This run uses the ASAP7 PDK with modified .lib files. The gates' delay, capacitance and power values were changed, so the results differ from those of the original ASAP7. The other PDK files (.lef, .gds, wire RC) are unchanged.

File: src/rtl/shift_pkg.sv
// Shared definitions for the iterative shift unit.
// Optional SHIFT_EARLY_EXIT_EN macro is consumed by iter_shift_unit.
package shift_pkg;

    // Default datapath geometry
    localparam int DEF_DATA_WIDTH  = 32;
    localparam int DEF_SHAMT_WIDTH = 5;

    // Shift opcodes; 2'b11 is reserved and behaves as sll
    localparam logic [1:0] SHIFT_OP_SLL = 2'b00;
    localparam logic [1:0] SHIFT_OP_SRL = 2'b01;
    localparam logic [1:0] SHIFT_OP_SRA = 2'b10;

    // Control FSM states
    typedef enum logic [1:0] {
        ST_IDLE  = 2'd0,
        ST_SHIFT = 2'd1,
        ST_DONE  = 2'd2
    } state_t;

endpackage

File: src/rtl/shift_one_step.sv
// Combinational one-bit shift step used by the iterative shifter.
// Reserved opcode falls through to the sll path.
module shift_one_step
    import shift_pkg::*;
#(
    parameter int DATA_WIDTH = DEF_DATA_WIDTH
) (
    input  logic [1:0]            op,
    input  logic [DATA_WIDTH-1:0] din,
    output logic [DATA_WIDTH-1:0] dout
);

    // Select fill bit and direction from the opcode
    always_comb begin
        dout = {din[DATA_WIDTH-2:0], 1'b0};
        unique case (1'b1)
            (op == SHIFT_OP_SRL): dout = {1'b0, din[DATA_WIDTH-1:1]};
            (op == SHIFT_OP_SRA): dout = {din[DATA_WIDTH-1], din[DATA_WIDTH-1:1]};
            default:              dout = {din[DATA_WIDTH-2:0], 1'b0};
        endcase
    end

endmodule

File: src/rtl/iter_shift_unit.sv
// Iterative one-bit-per-clock shifter with registered result and ready pulse.
// Define SHIFT_EARLY_EXIT_EN to finish as soon as further steps cannot change the value.
module iter_shift_unit
    import shift_pkg::*;
#(
    parameter int DATA_WIDTH  = DEF_DATA_WIDTH,
    parameter int SHAMT_WIDTH = DEF_SHAMT_WIDTH
) (
    input  logic                   clock,
    input  logic                   reset,
    input  logic                   ctrl_start,
    input  logic [1:0]             ctrl_op,
    input  logic [DATA_WIDTH-1:0]  data_operandA,
    input  logic [SHAMT_WIDTH-1:0] ctrl_shiftamt,
    output logic [DATA_WIDTH-1:0]  data_result,
    output logic                   data_resultRDY,
    output logic                   data_busy
);

    state_t                 state;
    state_t                 state_n;
    logic [DATA_WIDTH-1:0]  work;
    logic [DATA_WIDTH-1:0]  work_n;
    logic [DATA_WIDTH-1:0]  step_out;
    logic [DATA_WIDTH-1:0]  result_n;
    logic [SHAMT_WIDTH-1:0] count;
    logic [SHAMT_WIDTH-1:0] count_n;
    logic [1:0]             op;
    logic [1:0]             op_n;
    logic                   settled;

    shift_one_step #(
        .DATA_WIDTH(DATA_WIDTH)
    ) u_step (
        .op   (op),
        .din  (work),
        .dout (step_out)
    );

`ifdef SHIFT_EARLY_EXIT_EN
    // Value is a fixed point of the step: all zero, or all sign bits for sra
    always_comb begin
        settled = (work == '0);
        if (op == SHIFT_OP_SRA) begin
            settled = (work == {DATA_WIDTH{work[DATA_WIDTH-1]}});
        end
    end
`else
    // Always run the full shift count
    always_comb begin
        settled = 1'b0;
    end
`endif

    // Next-state and datapath update
    always_comb begin
        state_n  = state;
        work_n   = work;
        count_n  = count;
        op_n     = op;
        result_n = data_result;
        unique case (1'b1)
            (state == ST_SHIFT): begin
                if (count == '0 || settled) begin
                    result_n = work;
                    state_n  = ST_DONE;
                end else begin
                    work_n  = step_out;
                    count_n = count - SHAMT_WIDTH'(1);
                end
            end
            (state == ST_IDLE),
            (state == ST_DONE): begin
                if (ctrl_start) begin
                    work_n  = data_operandA;
                    count_n = ctrl_shiftamt;
                    op_n    = ctrl_op;
                    state_n = ST_SHIFT;
                end else begin
                    state_n = ST_IDLE;
                end
            end
            default: begin
                state_n = ST_IDLE;
            end
        endcase
    end

    // State, datapath and registered status outputs
    always_ff @(posedge clock or negedge reset) begin
        if (!reset) begin
            state          <= ST_IDLE;
            work           <= '0;
            count          <= '0;
            op             <= SHIFT_OP_SLL;
            data_result    <= '0;
            data_resultRDY <= 1'b0;
            data_busy      <= 1'b0;
        end else begin
            state          <= state_n;
            work           <= work_n;
            count          <= count_n;
            op             <= op_n;
            data_result    <= result_n;
            data_resultRDY <= (state_n == ST_DONE);
            data_busy      <= (state_n == ST_SHIFT);
        end
    end

endmodule
File: config.mk
export PLATFORM = asap7
export DESIGN_NAME = iter_shift_unit
export DESIGN_NICKNAME = d
export VERILOG_FILES = /design/src/rtl/shift_pkg.sv /design/src/rtl/shift_one_step.sv /design/src/rtl/iter_shift_unit.sv
export SDC_FILE = /design/constraint.sdc
export NUM_CORES = 1
export LEC_CHECK = 0
export ABC_CLOCK_PERIOD_IN_PS = 270
export BUFFER_PORTS_ARGS = -buffer_cell BUFx4_ASAP7_75t_R
export CAP_MARGIN = 5
export CELL_PAD_IN_SITES_DETAIL_PLACEMENT = 0
export CELL_PAD_IN_SITES_GLOBAL_PLACEMENT = 1
export CORE_MARGIN = 1.2
export CORE_UTILIZATION = 45
export CORNER = TC
export CTS_CLUSTER_DIAMETER = 10
export DETAILED_ROUTE_END_ITERATION = 7
export GPL_TIMING_DRIVEN = 1
export PLACE_DENSITY_LB_ADDON = 0.1
export SETUP_SLACK_MARGIN = 30.0
export SYNTH_ARGS = -nofsm -noshare
export SYNTH_HDL_FRONTEND = slang
export SYNTH_HIERARCHICAL = 1
export SYNTH_MINIMUM_KEEP_SIZE = 0
export SYNTH_SLANG_ARGS = --single-unit
export TC_NLDM_LIB_FILES = /design/modified/asap7sc7p5t_AO_RVT_TT_nldm_211120.lib /design/modified/asap7sc7p5t_INVBUF_RVT_TT_nldm_220122.lib /design/modified/asap7sc7p5t_OA_RVT_TT_nldm_211120.lib /design/modified/asap7sc7p5t_SIMPLE_RVT_TT_nldm_211120.lib /design/modified/asap7sc7p5t_SEQ_RVT_TT_nldm_220123.lib
File: constraint.sdc
# times in ps, capacitances in fF
create_clock -name clock -period 270 [get_ports clock]
set_clock_uncertainty 20 [all_clocks]
set_input_delay 54 -clock clock [delete_from_list [all_inputs] [get_ports clock]]
set_output_delay 54 -clock clock [all_outputs]
set_load 10 [all_outputs]
File: asap7_excerpts/config.mk
# From asap7/config.mk (excerpt)
# The design's config.mk overrides what is set with ?=.
export DONT_USE_CELLS          = *x1p*_ASAP7* *xp*_ASAP7*
export DONT_USE_CELLS          += SDF* ICG*
export IO_PLACER_H             ?= M4
export IO_PLACER_V             ?= M5
export PLACE_DENSITY ?= 0.60
export MIN_ROUTING_LAYER       ?= M2
export MIN_CLK_ROUTING_LAYER   ?= M4
export MAX_ROUTING_LAYER       ?= M7
File: asap7_excerpts/tech.lef
# From asap7/lef/asap7_tech_1x_201209.lef (excerpt)
LAYER M1
  TYPE ROUTING ;
  DIRECTION VERTICAL ;
  PITCH 0.036 ;
  WIDTH 0.018 ;
END M1
LAYER M2
  TYPE ROUTING ;
  DIRECTION HORIZONTAL ;
  WIDTH 0.018 ;
  PITCH 0.045 0.036 ;
END M2
LAYER M3
  TYPE ROUTING ;
  DIRECTION VERTICAL ;
  PITCH 0.036 ;
  WIDTH 0.018 ;
END M3
LAYER M4
  TYPE ROUTING ;
  DIRECTION HORIZONTAL ;
  PITCH 0.048 ;
  WIDTH 0.024 ;
END M4
LAYER M5
  TYPE ROUTING ;
  DIRECTION VERTICAL ;
  PITCH 0.048 ;
  WIDTH 0.024 ;
END M5
LAYER M6
  TYPE ROUTING ;
  DIRECTION HORIZONTAL ;
  PITCH 0.064 ;
  WIDTH 0.032 ;
END M6
LAYER M7
  TYPE ROUTING ;
  DIRECTION VERTICAL ;
  PITCH 0.064 ;
  WIDTH 0.032 ;
  TYPE ROUTING ;
  DIRECTION VERTICAL ;
END M7
# From asap7/lef/asap7sc7p5t_28_R_1x_220121a.lef (excerpt)
SITE asap7sc7p5t
  CLASS CORE ;
  SIZE 0.054 BY 0.270 ;
END asap7sc7p5t
File: asap7_excerpts/setRC.tcl
# From asap7/setRC.tcl (excerpt)
# Resistance in kohm and capacitance in fF, per um of wire. Final timing uses extracted values instead.
set_layer_rc -layer M2 -resistance 4.62311E-02 -capacitance 1.84542E-01
set_layer_rc -layer M3 -resistance 3.63251E-02 -capacitance 1.53955E-01
set_layer_rc -layer M4 -resistance 2.03083E-02 -capacitance 1.89434E-01
set_layer_rc -layer M5 -resistance 1.93005E-02 -capacitance 1.71593E-01
set_layer_rc -layer M6 -resistance 1.18619E-02 -capacitance 1.76146E-01
set_layer_rc -layer M7 -resistance 1.25311E-02 -capacitance 1.47030E-01
set_wire_rc -signal -resistance 3.23151E-02 -capacitance 1.73323E-01
set_wire_rc -clock -resistance 5.13971E-02 -capacitance 1.44549E-01
File: asap7_excerpts/modified/cells.lib
/* Modified .lib (not the original ASAP7 values) */
/* An excerpt, not the whole library; the values are the modified ones that the flow read. Cells:
   for some kinds of gate, the type with the most total area after synthesis of the first run. It
   also covers part of the worst setup path after layout of the first run. Delay tables are given
   for some arcs of that path, cut to the rows and columns near its slews and loads. The other
   tables are samples, cut to their first index points. All files have the units and conditions of
   the first. Everything else is left out. */
/* /design/modified/asap7sc7p5t_AO_RVT_TT_nldm_211120.lib (modified) */
library (asap7sc7p5t_AO_RVT_TT_nldm_211120) {
  delay_model : table_lookup;
  capacitive_load_unit (1,ff);
  leakage_power_unit : "1pW";
  time_unit : "1ps";
  voltage_unit : "1V";
  nom_voltage : 0.7;
  lu_table_template (delay_template_7x7_x1) {
    variable_1 : input_net_transition;
    variable_2 : total_output_net_capacitance;
  }
  power_lut_template (power_template_7x7_x1) {
    variable_1 : input_transition_time;
    variable_2 : total_output_net_capacitance;
  }
  cell (AO21x2_ASAP7_75t_R) {
    area : 0.10206;
    leakage_power () {
      value : 152.27;
    }
    pin (Y) {
      direction : output;
      function : "(A1 * A2) + (B)";
      timing () {
        related_pin : "A1";
        timing_sense : positive_unate;
        timing_type : combinational;
        cell_rise (delay_template_7x7_x1) {
          index_1 ("5, 10");
          index_2 ("1.44, 2.88, 5.76");
          values ( \
            "21.9069, 25.8595, 32.7219", \
            "23.1445, 27.0902, 33.9534" \
          );
        }
      }
      internal_power () {
        related_pin : "B";
        when : "(!A1 * !A2)";
        rise_power (power_template_7x7_x1) {
          index_1 ("5, 10, 20");
          index_2 ("1.44, 2.88, 5.76");
          values ( \
            "0.162237, 0.170314, 0.177546", \
            "0.158777, 0.166476, 0.174047", \
            "0.153053, 0.158271, 0.164967" \
          );
        }
      }
    }
    pin (A1) {
      direction : input;
      capacitance : 0.790001;
    }
    pin (A2) {
      direction : input;
      capacitance : 0.811956;
    }
    pin (B) {
      direction : input;
      capacitance : 0.812873;
    }
  }
}
/* /design/modified/asap7sc7p5t_INVBUF_RVT_TT_nldm_220122.lib (modified) */
library (asap7sc7p5t_INVBUF_RVT_TT_nldm_211120) {
  lu_table_template (delay_template_7x7_x1) {
    variable_1 : input_net_transition;
    variable_2 : total_output_net_capacitance;
  }
  cell (BUFx12_ASAP7_75t_R) {
    area : 0.23328;
    pin (Y) {
      direction : output;
      function : "A";
      timing () {
        related_pin : "A";
        timing_sense : positive_unate;
        timing_type : combinational;
        cell_rise (delay_template_7x7_x1) {
          index_1 ("10, 20, 40");
          index_2 ("23.04, 46.08, 92.16");
          values ( \
            "22.5051, 28.8121, 40.7564", \
            "25.1108, 31.4237, 43.4008", \
            "29.874, 36.1859, 48.1267" \
          );
        }
      }
    }
    pin (A) {
      direction : input;
      capacitance : 1.3484;
    }
  }
  cell (BUFx3_ASAP7_75t_R) {
    area : 0.08748;
    pin (Y) {
      direction : output;
      function : "A";
      timing () {
        related_pin : "A";
        timing_sense : positive_unate;
        timing_type : combinational;
        cell_rise (delay_template_7x7_x1) {
          index_1 ("10, 20");
          index_2 ("1.44, 2.88");
          values ( \
            "12.4888, 14.2373", \
            "14.8915, 16.6225" \
          );
        }
      }
    }
    pin (A) {
      direction : input;
      capacitance : 0.705141;
    }
  }
  cell (BUFx6f_ASAP7_75t_R) {
    area : 0.1458;
    leakage_power () {
      value : 442.014;
    }
    pin (Y) {
      direction : output;
      function : "A";
    }
    pin (A) {
      direction : input;
      capacitance : 1.34721;
    }
  }
  cell (INVx1_ASAP7_75t_R) {
    area : 0.04374;
    leakage_power () {
      value : 37.3459;
    }
    pin (Y) {
      direction : output;
      function : "!A";
      timing () {
        related_pin : "A";
        timing_sense : negative_unate;
        timing_type : combinational;
        cell_rise (delay_template_7x7_x1) {
          index_1 ("5, 10");
          index_2 ("0.72, 1.44, 2.88");
          values ( \
            "7.18344, 10.2349, 16.1985", \
            "9.04733, 12.0805, 18.0054" \
          );
        }
      }
    }
    pin (A) {
      direction : input;
      capacitance : 0.644725;
    }
  }
}
/* /design/modified/asap7sc7p5t_OA_RVT_TT_nldm_211120.lib (modified) */
library (asap7sc7p5t_OA_RVT_TT_nldm_211120) {
  lu_table_template (delay_template_7x7_x1) {
    variable_1 : input_net_transition;
    variable_2 : total_output_net_capacitance;
  }
  cell (OA21x2_ASAP7_75t_R) {
    area : 0.10206;
    leakage_power () {
      value : 160.04;
    }
    pin (Y) {
      direction : output;
      function : "(A1 * B) + (A2 * B)";
      timing () {
        related_pin : "A2";
        timing_sense : positive_unate;
        timing_type : combinational;
        cell_rise (delay_template_7x7_x1) {
          index_1 ("20, 40, 80");
          index_2 ("1.44, 2.88");
          values ( \
            "29.0945, 33.3951", \
            "35.3312, 39.6907", \
            "43.5254, 47.9181" \
          );
        }
      }
    }
    pin (A1) {
      direction : input;
      capacitance : 0.52695;
    }
    pin (A2) {
      direction : input;
      capacitance : 0.555646;
    }
    pin (B) {
      direction : input;
      capacitance : 0.544021;
    }
  }
}
/* /design/modified/asap7sc7p5t_SIMPLE_RVT_TT_nldm_211120.lib (modified) */
library (asap7sc7p5t_SIMPLE_RVT_TT_nldm_211120) {
  lu_table_template (delay_template_7x7_x1) {
    variable_1 : input_net_transition;
    variable_2 : total_output_net_capacitance;
  }
  power_lut_template (power_template_7x7_x1) {
    variable_1 : input_transition_time;
    variable_2 : total_output_net_capacitance;
  }
  cell (AND2x2_ASAP7_75t_R) {
    area : 0.08748;
    leakage_power () {
      value : 149.786;
    }
    pin (Y) {
      direction : output;
      function : "(A * B)";
      internal_power () {
        related_pin : "B";
        rise_power (power_template_7x7_x1) {
          index_1 ("5, 10");
          index_2 ("1.44, 2.88, 5.76");
          values ( \
            "0.171595, 0.179364, 0.187318", \
            "0.168281, 0.175964, 0.184101" \
          );
        }
      }
    }
    pin (A) {
      direction : input;
      capacitance : 0.68149;
    }
    pin (B) {
      direction : input;
      capacitance : 0.742114;
    }
  }
  cell (AND3x4_ASAP7_75t_R) {
    area : 0.20412;
    pin (Y) {
      direction : output;
      function : "(A * B * C)";
      timing () {
        related_pin : "C";
        timing_sense : positive_unate;
        timing_type : combinational;
        cell_rise (delay_template_7x7_x1) {
          index_1 ("5, 10");
          index_2 ("2.88, 5.76");
          values ( \
            "25.1826, 28.9849", \
            "26.2779, 30.088" \
          );
        }
      }
    }
    pin (A) {
      direction : input;
      capacitance : 1.40282;
    }
    pin (B) {
      direction : input;
      capacitance : 1.34351;
    }
    pin (C) {
      direction : input;
      capacitance : 1.38856;
    }
  }
  cell (AND5x2_ASAP7_75t_R) {
    area : 0.2916;
    pin (Y) {
      direction : output;
      function : "(A * B * C * D * E)";
      timing () {
        related_pin : "D";
        timing_sense : positive_unate;
        timing_type : combinational;
        cell_rise (delay_template_7x7_x1) {
          index_1 ("20, 40");
          index_2 ("5.76, 11.52");
          values ( \
            "47.5322, 59.3391", \
            "50.7334, 62.5466" \
          );
        }
      }
    }
    pin (A) {
      direction : input;
      capacitance : 1.40636;
    }
    pin (B) {
      direction : input;
      capacitance : 1.33805;
    }
    pin (C) {
      direction : input;
      capacitance : 1.37872;
    }
    pin (D) {
      direction : input;
      capacitance : 1.33614;
    }
    pin (E) {
      direction : input;
      capacitance : 1.31826;
    }
  }
  cell (NAND2x1_ASAP7_75t_R) {
    area : 0.08748;
    leakage_power () {
      value : 126.817;
    }
    pin (Y) {
      direction : output;
      function : "(!A) + (!B)";
      timing () {
        related_pin : "A";
        timing_sense : negative_unate;
        timing_type : combinational;
        cell_rise (delay_template_7x7_x1) {
          index_1 ("5, 10, 20");
          index_2 ("0.72, 1.44, 2.88");
          values ( \
            "8.19791, 10.5396, 15.107", \
            "9.55307, 11.9717, 16.5238", \
            "12.4431, 14.8161, 19.4246" \
          );
        }
      }
    }
    pin (A) {
      direction : input;
      capacitance : 1.0991;
    }
    pin (B) {
      direction : input;
      capacitance : 1.09927;
    }
  }
  cell (NOR2x1_ASAP7_75t_R) {
    area : 0.08748;
    leakage_power () {
      value : 73.8565;
    }
    pin (Y) {
      direction : output;
      function : "(!A * !B)";
      timing () {
        related_pin : "A";
        timing_sense : negative_unate;
        timing_type : combinational;
        cell_rise (delay_template_7x7_x1) {
          index_1 ("5, 10");
          index_2 ("0.72, 1.44");
          values ( \
            "8.9263, 11.6247", \
            "10.3724, 13.0921" \
          );
        }
      }
    }
    pin (A) {
      direction : input;
      capacitance : 1.41192;
    }
    pin (B) {
      direction : input;
      capacitance : 1.43422;
    }
  }
  cell (OR3x1_ASAP7_75t_R) {
    area : 0.08748;
    leakage_power () {
      value : 77.0535;
    }
    pin (Y) {
      direction : output;
      function : "(A) + (B) + (C)";
      timing () {
        related_pin : "A";
        timing_sense : positive_unate;
        timing_type : combinational;
        cell_rise (delay_template_7x7_x1) {
          index_1 ("5, 10, 20");
          index_2 ("0.72, 1.44");
          values ( \
            "16.7639, 20.6199", \
            "18.8753, 22.724", \
            "22.4978, 26.3558" \
          );
        }
      }
    }
    pin (A) {
      direction : input;
      capacitance : 0.66249;
    }
    pin (B) {
      direction : input;
      capacitance : 0.619429;
    }
    pin (C) {
      direction : input;
      capacitance : 0.61975;
    }
  }
  cell (TIEHIx1_ASAP7_75t_R) {
    area : 0.04374;
    leakage_power () {
      value : 0.648856;
    }
    pin (H) {
      direction : output;
      function : "1";
    }
  }
  cell (XNOR2x1_ASAP7_75t_R) {
    area : 0.17496;
    leakage_power () {
      value : 151.026;
    }
    pin (Y) {
      direction : output;
      function : "(A * B) + (!A * !B)";
      timing () {
        related_pin : "A";
        timing_sense : positive_unate;
        timing_type : combinational;
        when : "B";
        cell_rise (delay_template_7x7_x1) {
          index_1 ("5, 10, 20");
          index_2 ("0.72, 1.44, 2.88");
          values ( \
            "20.9663, 23.3299, 27.1014", \
            "22.5278, 24.7874, 28.6455", \
            "25.9328, 28.1811, 32.0845" \
          );
        }
      }
    }
    pin (A) {
      direction : input;
      capacitance : 1.61073;
    }
    pin (B) {
      direction : input;
      capacitance : 1.60733;
    }
  }
}
/* /design/modified/asap7sc7p5t_SEQ_RVT_TT_nldm_220123.lib (modified) */
library (asap7sc7p5t_SEQ_RVT_TT_nldm_220123) {
  lu_table_template (delay_template_7x7) {
    variable_1 : input_net_transition;
    variable_2 : total_output_net_capacitance;
  }
  power_lut_template (passive_power_template_7x1) {
    variable_1 : input_transition_time;
  }
  cell (DFFASRHQNx1_ASAP7_75t_R) {
    area : 0.37908;
    leakage_power () {
      value : 199.103;
    }
    pin (QN) {
      direction : output;
      function : "IQN";
      timing () {
        related_pin : "CLK";
        timing_sense : non_unate;
        timing_type : rising_edge;
        cell_rise (delay_template_7x7) {
          index_1 ("10, 20");
          index_2 ("1.44, 2.88");
          values ( \
            "48.3023, 55.3862", \
            "51.1017, 58.1779" \
          );
        }
      }
    }
    pin (CLK) {
      direction : input;
      capacitance : 0.569366;
      internal_power () {
        when : "(!D * !RESETN * !SETN * !QN)";
        rise_power (passive_power_template_7x1) {
          index_1 ("5, 10");
          values ( \
            "0.3845, 0.380316" \
          );
        }
      }
    }
    pin (D) {
      direction : input;
      capacitance : 0.690865;
    }
    pin (RESETN) {
      direction : input;
      capacitance : 0.909942;
    }
    pin (SETN) {
      direction : input;
      capacitance : 1.32772;
    }
    ff (IQN,IQNN) {
      clear : "!SETN";
      clocked_on : "CLK";
      next_state : "!D";
      preset : "!RESETN";
    }
  }
}
(results with the modified .lib)
* Cells and area after synthesis of the first run, for the excerpt's cell types
** Cells by type
- DFFASRHQNx1 :: count 73, area 27.673 µm²
- AND2x2 :: count 99, area 8.661 µm²
- AO21x2 :: count 57, area 5.817 µm²
- OA21x2 :: count 34, area 3.470 µm²
- INVx1 :: count 72, area 3.149 µm²
- NAND2x1 :: count 34, area 2.974 µm²
- BUFx6f :: count 8, area 1.166 µm²
- BUFx3 :: count 7, area 0.612 µm²
- AND5x2 :: count 1, area 0.292 µm²
- XNOR2x1 :: count 1, area 0.175 µm²
- NOR2x1 :: count 1, area 0.087 µm²
- OR3x1 :: count 1, area 0.087 µm²
- TIEHIx1 :: count 1, area 0.044 µm²
- types not in the excerpt (15) :: count 79, area 7.654 µm²
- all cells :: count 468, area 61.863 µm²

* Slew, load and delay along the final worst setup path of the first run
With extracted wires. A load is pins plus wire; the timer also models wire resistance, so a delay can differ from the table's value at that load.
** Start of the path
- Path type :: flip-flop to flip-flop
- Clock arrival at the launching flip-flop :: 46.3 ps
** Arc by arc
- DFFASRHQNx1 :: timing arc CLK -> QN, edge in and out rise -> rise, input wire delay 0.0 ps, input transition 17.3 ps, load 2.40 fF, arc delay 54.9 ps, arrival at the output 101.2 ps
- AND5x2 :: timing arc D -> Y, edge in and out rise -> rise, input wire delay 0.3 ps, input transition 29.5 ps, load 1.84 fF, arc delay 41.0 ps, arrival at the output 142.5 ps
- BUFx3 :: timing arc A -> Y, edge in and out rise -> rise, input wire delay 0.1 ps, input transition 16.4 ps, load 1.49 fF, arc delay 14.1 ps, arrival at the output 156.7 ps
- AND3x4 :: timing arc C -> Y, edge in and out rise -> rise, input wire delay 0.1 ps, input transition 6.6 ps, load 2.48 fF, arc delay 24.9 ps, arrival at the output 181.8 ps
- BUFx12 :: timing arc A -> Y, edge in and out rise -> rise, input wire delay 0.2 ps, input transition 12.6 ps, load 42.52 fF, arc delay 20.4 ps, arrival at the output 202.4 ps
- OA21x2 :: timing arc A2 -> Y, edge in and out rise -> rise, input wire delay 23.6 ps, input transition 77.7 ps, load 1.07 fF, arc delay 41.9 ps, arrival at the output 267.9 ps
** End of the path
- Arrival :: 268.1 ps
- Data required time :: 281.2 ps
- Path slack :: 13.1 ps

(results with the modified .lib)
==> results.json, run 1 <==
{
  "min_path_type": "in2async",
  "dr_wl_m3_um": 623,
  "holdWs_ps": 7.28,
  "routed_via_density": 6.12,
  "dp_hpwl_um": 852,
  "die_w_um": 14.1,
  "ctsHtreeMaxLevel": 3,
  "end_kind": "flop",
  "diodes": 0,
  "wl_m4_um": 97,
  "synth.yosys.seq_area_share_pct": 44.7,
  "slew_headroom_pct": 73.7,
  "maxCapViolCount": 0,
  "most-common-layout-cells": "AND2x2, BUFx4, DFFASRHQNx1, TIEHIx1, INVx1",
  "drive_gt1_share_pct": 52.1,
  "vias": 4446,
  "grt_pass1_wl_um": 1960,
  "routed_wl_um": 1300,
  "finalNonFillerCells": 727,
  "wl_per_cell_um": 1.79,
  "yosys_warnings": 33,
  "drc": 0,
  "clock_sinks": 73,
  "clkTransAtPathRegs_ps": 17,
  "ant_nets": 0,
  "gp_congestion": 0.510,
  "clockBufferDepth": 2,
  "io-pin-count": 76,
  "worstPathMaxFanout": 44,
  "dp.cells": 687,
  "fin_crit_ps": 257,
  "synth_cell_types": 28,
  "die-area_sq_um": 199,
  "fmax_ghz": 3.89,
  "nets": 682,
  "grtUsageTotal_pct": 7.80,
  "drv_slew": 0,
  "path_class": "reg2reg",
  "peakVddDrop_mv": 9.87,
  "firstDrtPassIters": 3,
  "fin_ws_ps": 13.1,
  "cts_buffers": 9,
  "tns_ps": 0,
  "start_util_pct": 46.8,
  "overflow": 0,
  "final_common_cell": "AND2x2",
  "ys_seq_elements": 73,
  "dieHeight_um": 14.1,
  "worstPathRequired_ps": 281,
  "num_rows": 42,
  "wl_m2_um": 520,
  "synth_area_sq_um": 61.9,
  "hold_viol": 0,
  "arrival_ps": 268,
  "design.core.area_sq_um": 132,
  "status": "finished clean",
  "fin_total_pwr_mw": 2.94,
  "setup_violations": 0,
  "powerDensity_nw_per_um2": 36700,
  "worst_pin_slew_ps": 84.0,
  "cts_tree": "built",
  "area_growth_syn_to_layout_pct": 29.3,
  "clock_latency_ps": 46,
  "synth_area_per_cell_sq_um": 0.132,
  "portBuffers": 75,
  "clockRootBuffer": "BUFx4",
  "first_iter_violations": 51,
  "grt_max_degree": 45,
  "leakage_nw": 63.5,
  "timing.final.crit_share_pct": 95.1,
  "pre_cts_slack_ps": 14.4,
  "cp-start-kind": "flop",
  "rsz0062_at_grt": "true",
  "first_global_vias": 4207,
  "syn_inst": 468
}
[power breakdown]
part | switching (mW) | total [mW] | internal [mW] | leakage (nW)
clock | 0.120 | 0.231 | 0.111 | 1.68
combinational | 0.960 | 1.89 | 0.931 | 53.4
sequential | 0.0805 | 0.814 | 0.734 | 8.37
total | 1.16 | 2.94 | 1.78 | 63.5
[state kept, by name, indices dropped and copies added (netlist names)]
signal	flops
data_result	32
work	32
count	5
op	2
data_resultRDY	1
state	1
[layer usage]
metal,vias to the layer above,track usage [%],part of all wire [%]
M1,1735,-,-
M2,2448,17.7,40
M3,209,15.0,48
M4,54,2.36,7.4
M5,0,3.47,4.8
M6,0,0,0
M7,-,0,0
[logic make-up after synthesis]
kind of cell	after synthesis	synth area share (%)
compound gates	146	23.7
simple gates	142	20.4
buf+inv	104	10.6
flops	73	44.7
xor+xnor	2	0.542
other cells	1	0.0707
[worst paths after layout]
kind	end	startpoint	cells past startpoint	slack (ps)
worst min-delay path	data_result[10]	reset	2	7
worst min register to register	data_result[19]	work[19]	2	40
worst max register to register	data_result[29]	count[0]	5	13
max in group asynchronous	count[1]	reset	3	158
min in group clock	count[4]	ctrl_shiftamt[4]	2	14
worst max-delay path	data_result[29]	count[0]	5	13
[worst max-delay path, stage by stage, from the launching register on]
cell         delay [ps]
DFFASRHQNx1          55
AND5x2               41
BUFx3                14
AND3x4               25
BUFx12               20
OA21x2               42
[synthesized netlist by cell type, drive strengths merged]
| cell type | n | area share [%] |
|---|---|---|
| AO21 | 103 | 16 |
| AND2 | 99 | 14 |
| DFFASRHQN | 73 | 45 |
| INV | 73 | 5.3 |
| NAND2 | 34 | 4.8 |
| OA21 | 34 | 5.6 |
| BUF | 31 | 5.3 |
| AND3 | 5 | 0.71 |
| AOI211 | 2 | 0.57 |
| AOI21 | 2 | 0.38 |
| AND4 | 1 | 0.16 |
| AND5 | 1 | 0.47 |
| AO221 | 1 | 0.24 |
| AO32 | 1 | 0.19 |
| AOI22 | 1 | 0.24 |
| NOR2 | 1 | 0.14 |
| OA31 | 1 | 0.35 |
| OAI21 | 1 | 0.19 |
| OR3 | 1 | 0.14 |
| TIEHI | 1 | 0.071 |
| XNOR2 | 1 | 0.28 |
| XOR2 | 1 | 0.26 |
[per-stage QoR]
step	cell area [sq um]	utilization [%]
global route	80.0	60.5
detailed placement	73.8	55.8
finish	80.0	60.5
CTS	77.2	58.3
floorplan	65.2	-
global placement	73.8	55.8
[layout make-up]
| type | instances | area, sq um |
|---|---|---|
| Clock buffer | 14 | 1.37 |
| Fill cell | 748 | 52.3 |
| Inverter | 73 | 3.50 |
| Multi-Input combinational cell | 290 | 28.5 |
| Sequential cell | 73 | 27.7 |
| Tap cell | 84 | 2.45 |
| Tie cell | 73 | 3.19 |
| Timing Repair Buffer | 117 | 12.9 |
| Timing Repair inverter | 3 | 0.452 |
[repair_timing]
item / 4_1_cts / 5_1_grt
setup endpoints to repair: 67 / 56
setup buffers: 9 / 7
endpoints found under the hold margin: 11 / 0
pin swaps: 1 / 11
gates cloned: 3 / 6
hold buffers: 1 / 0
gates resized for setup: 22 / 44
(Power assumes the default switching activity.)
==> inputs of run 2 (changes only) <==
==> constraint.sdc (replaced) <==
# times in ps, capacitances in fF
create_clock -name clock -period 270 [get_ports clock]
set_clock_uncertainty 20 [all_clocks]
set_input_delay 40.5 -clock clock [delete_from_list [all_inputs] [get_ports clock]]
set_output_delay 40.5 -clock clock [all_outputs]
set_load 10 [all_outputs]
(results with the modified .lib)
==> run 2 against run 1 <==
  * The run now ends with negative hold slack unresolved
  * Via count grew 0.18%
  * Hold slack got worse by 23 ps
  * Final cell count down 0.83%
  * Final area is 2.0% lower
==> results.json, run 2 (synthesized netlist as in run 1, its figures left out) <==
{
  "status": "finished, violations left",
  "violations": "negative hold slack",
  "drv_slew": 0,
  "top_regs": "data_result: 32 flops, work: 32 flops, count: 5 flops",
  "ant_nets": 0,
  "grt_pass1_wl_um": 2010,
  "rsz0062_at_grt": "true",
  "timing.final.crit_share_pct": 93.6,
  "nets": 675,
  "design.core.area_sq_um": 132,
  "maxCapViolCount": 0,
  "powerDensity_nw_per_um2": 36000,
  "most-common-layout-cells": "AND2x2, BUFx4, DFFASRHQNx1, TIEHIx1, INVx1",
  "tns_ps": 0,
  "dr_wl_m3_um": 593,
  "cp_slowest_stage_delay_ps": 50,
  "num_rows": 42,
  "path_class": "reg2reg",
  "reg2reg_slack_ps": 17,
  "slew_headroom_pct": 28.5,
  "fill_cells": 764,
  "leakage_nw": 61.1,
  "worstPathRequired_ps": 291,
  "fin_ws_ps": 17.3,
  "clockBufferDepth": 2,
  "dieHeight_um": 14.1,
  "clockRootBuffer": "BUFx4",
  "dp.cells": 683,
  "fin_crit_ps": 253,
  "start_util_pct": 46.8,
  "die-area_sq_um": 199,
  "cpMostUsedCell": "AO21x2",
  "finalNonFillerCells": 721,
  "fmax_ghz": 3.96,
  "min_path_type": "in2async",
  "io-pin-count": 76,
  "portBuffers": 75,
  "routed_wl_um": 1280,
  "clock_latency_ps": 47,
  "worstPathMaxFanout": 30,
  "ff_latch_area_sq_um": 27.7,
  "worst_pin_slew_ps": 229,
  "r2r_start": "op[1]",
  "first_global_vias": 4140,
  "clkTransAtPathRegs_ps": 20,
  "drive_gt1_share_pct": 51.5,
  "firstDrtPassIters": 4,
  "vias": 4454,
  "peakVddDrop_mv": 10.1,
  "cp_slowest_cell": "DFFASRHQNx1",
  "overflow": 0,
  "dp_hpwl_um": 819,
  "wl_per_cell_um": 1.78,
  "clock_sinks": 73,
  "gp_congestion": 0.512,
  "ctsHtreeMaxLevel": 3,
  "wl_m4_um": 105,
  "r2r-end": "work[10]",
  "holdWs_ps": -15.5,
  "grt_max_degree": 74,
  "diodes": 0,
  "first_iter_violations": 67,
  "cts_tree": "built",
  "cts_buffers": 9,
  "final_common_cell": "AND2x2",
  "multiInputGateArea_sq_um": 27.8,
  "routed_via_density": 6.18,
  "wl_m2_um": 530,
  "drc": 0,
  "setup_violations": 0,
  "end_kind": "flop",
  "grtUsageTotal_pct": 7.94,
  "reg2reg_depth": 7,
  "cp-start-kind": "flop",
  "area_growth_syn_to_layout_pct": 26.7,
  "pre_cts_slack_ps": 7.92,
  "die_w_um": 14.1,
  "hold_viol": 14,
  "crit_chain": "INVx2 -> XNOR2x1 -> BUFx10 -> AND2x2 -> AO21x2 -> AO21x1 -> AO21x2",
  "arrival_ps": 274
}
-- run 2: changes by cell type in the layout (fill, tap and decap cells not counted), sizes merged --
cell / previous run / this run
BUF: 131 / 125
-- run 2: area by class of cell --
class	count	area share, %
Multi-Input combinational cell	290	35.5
Clock inverter	3	0.298
Tap cell	84	3.12
Clock buffer	12	1.56
Inverter	73	4.37
Tie cell	73	4.07
Sequential cell	73	35.3
Timing Repair Buffer	113	15.8
-- run 2: how the worst max path moves through the flow --
stage / from / to / slack, ps / cells past startpoint
finish: op[1] / work[10] / 17 / 7
global route: op[1] / work[14] / 16 / 7
CTS: op[0] / work[14] / 22 / 7
detailed placement: state[0] / work[9] / 8 / 4
global placement: state[0] / work[10] / 12 / 4
floorplan: count[2] / count[1] / 26 / 6
-- run 2: worst max-delay path: cells and delay by family (launching register included) --
family                 cells  cell delay, ps
XOR/XNOR                   1              28
AND/OR/NAND/NOR            1              24
AO/OA/AOI/OAI              3              76
buffers and inverters      2              40
flip-flops                 1              50
-- run 2: stage by stage --
| stage | cell area [sq um] | util (%) | power [mW] |
|---|---|---|---|
| after floorplan | 65.2 | - | 2.26 |
| final | 78.4 | 59.3 | 2.82 |
| after detailed placement | 73.5 | 55.5 | 2.45 |
| after global placement | 73.5 | 55.5 | 2.44 |
| after global routing | 78.4 | 59.3 | 2.91 |
| after CTS | 77.0 | 58.2 | 2.79 |
-- run 2: where the power goes --
group,total [mW],internal (mW),switching [mW]
logic,1.77,0.864,0.911
clock network,0.236,0.109,0.128
registers,0.813,0.733,0.0794
-- run 2: per-layer routing --
layer	share of wire, %	up-vias	track usage, %
M5	4.0	0	3.16
M3	46	224	15.0
M4	8.2	54	2.28
M2	41	2455	18.7
M6	0	0	0
M1	-	1721	-
M7	0	-	0
-- run 2: what timing repair did --
| item | CTS | global route |
|---|---|---|
| endpoints found under the setup margin | 68 | 66 |
| cloned | 3 | 2 |
| hold buffers | 1 | 0 |
| endpoints found under the hold margin | 1 | 0 |
| pin swaps | 0 | 4 |
| resized for setup | 20 | 17 |
| setup buffers | 11 | 6 |
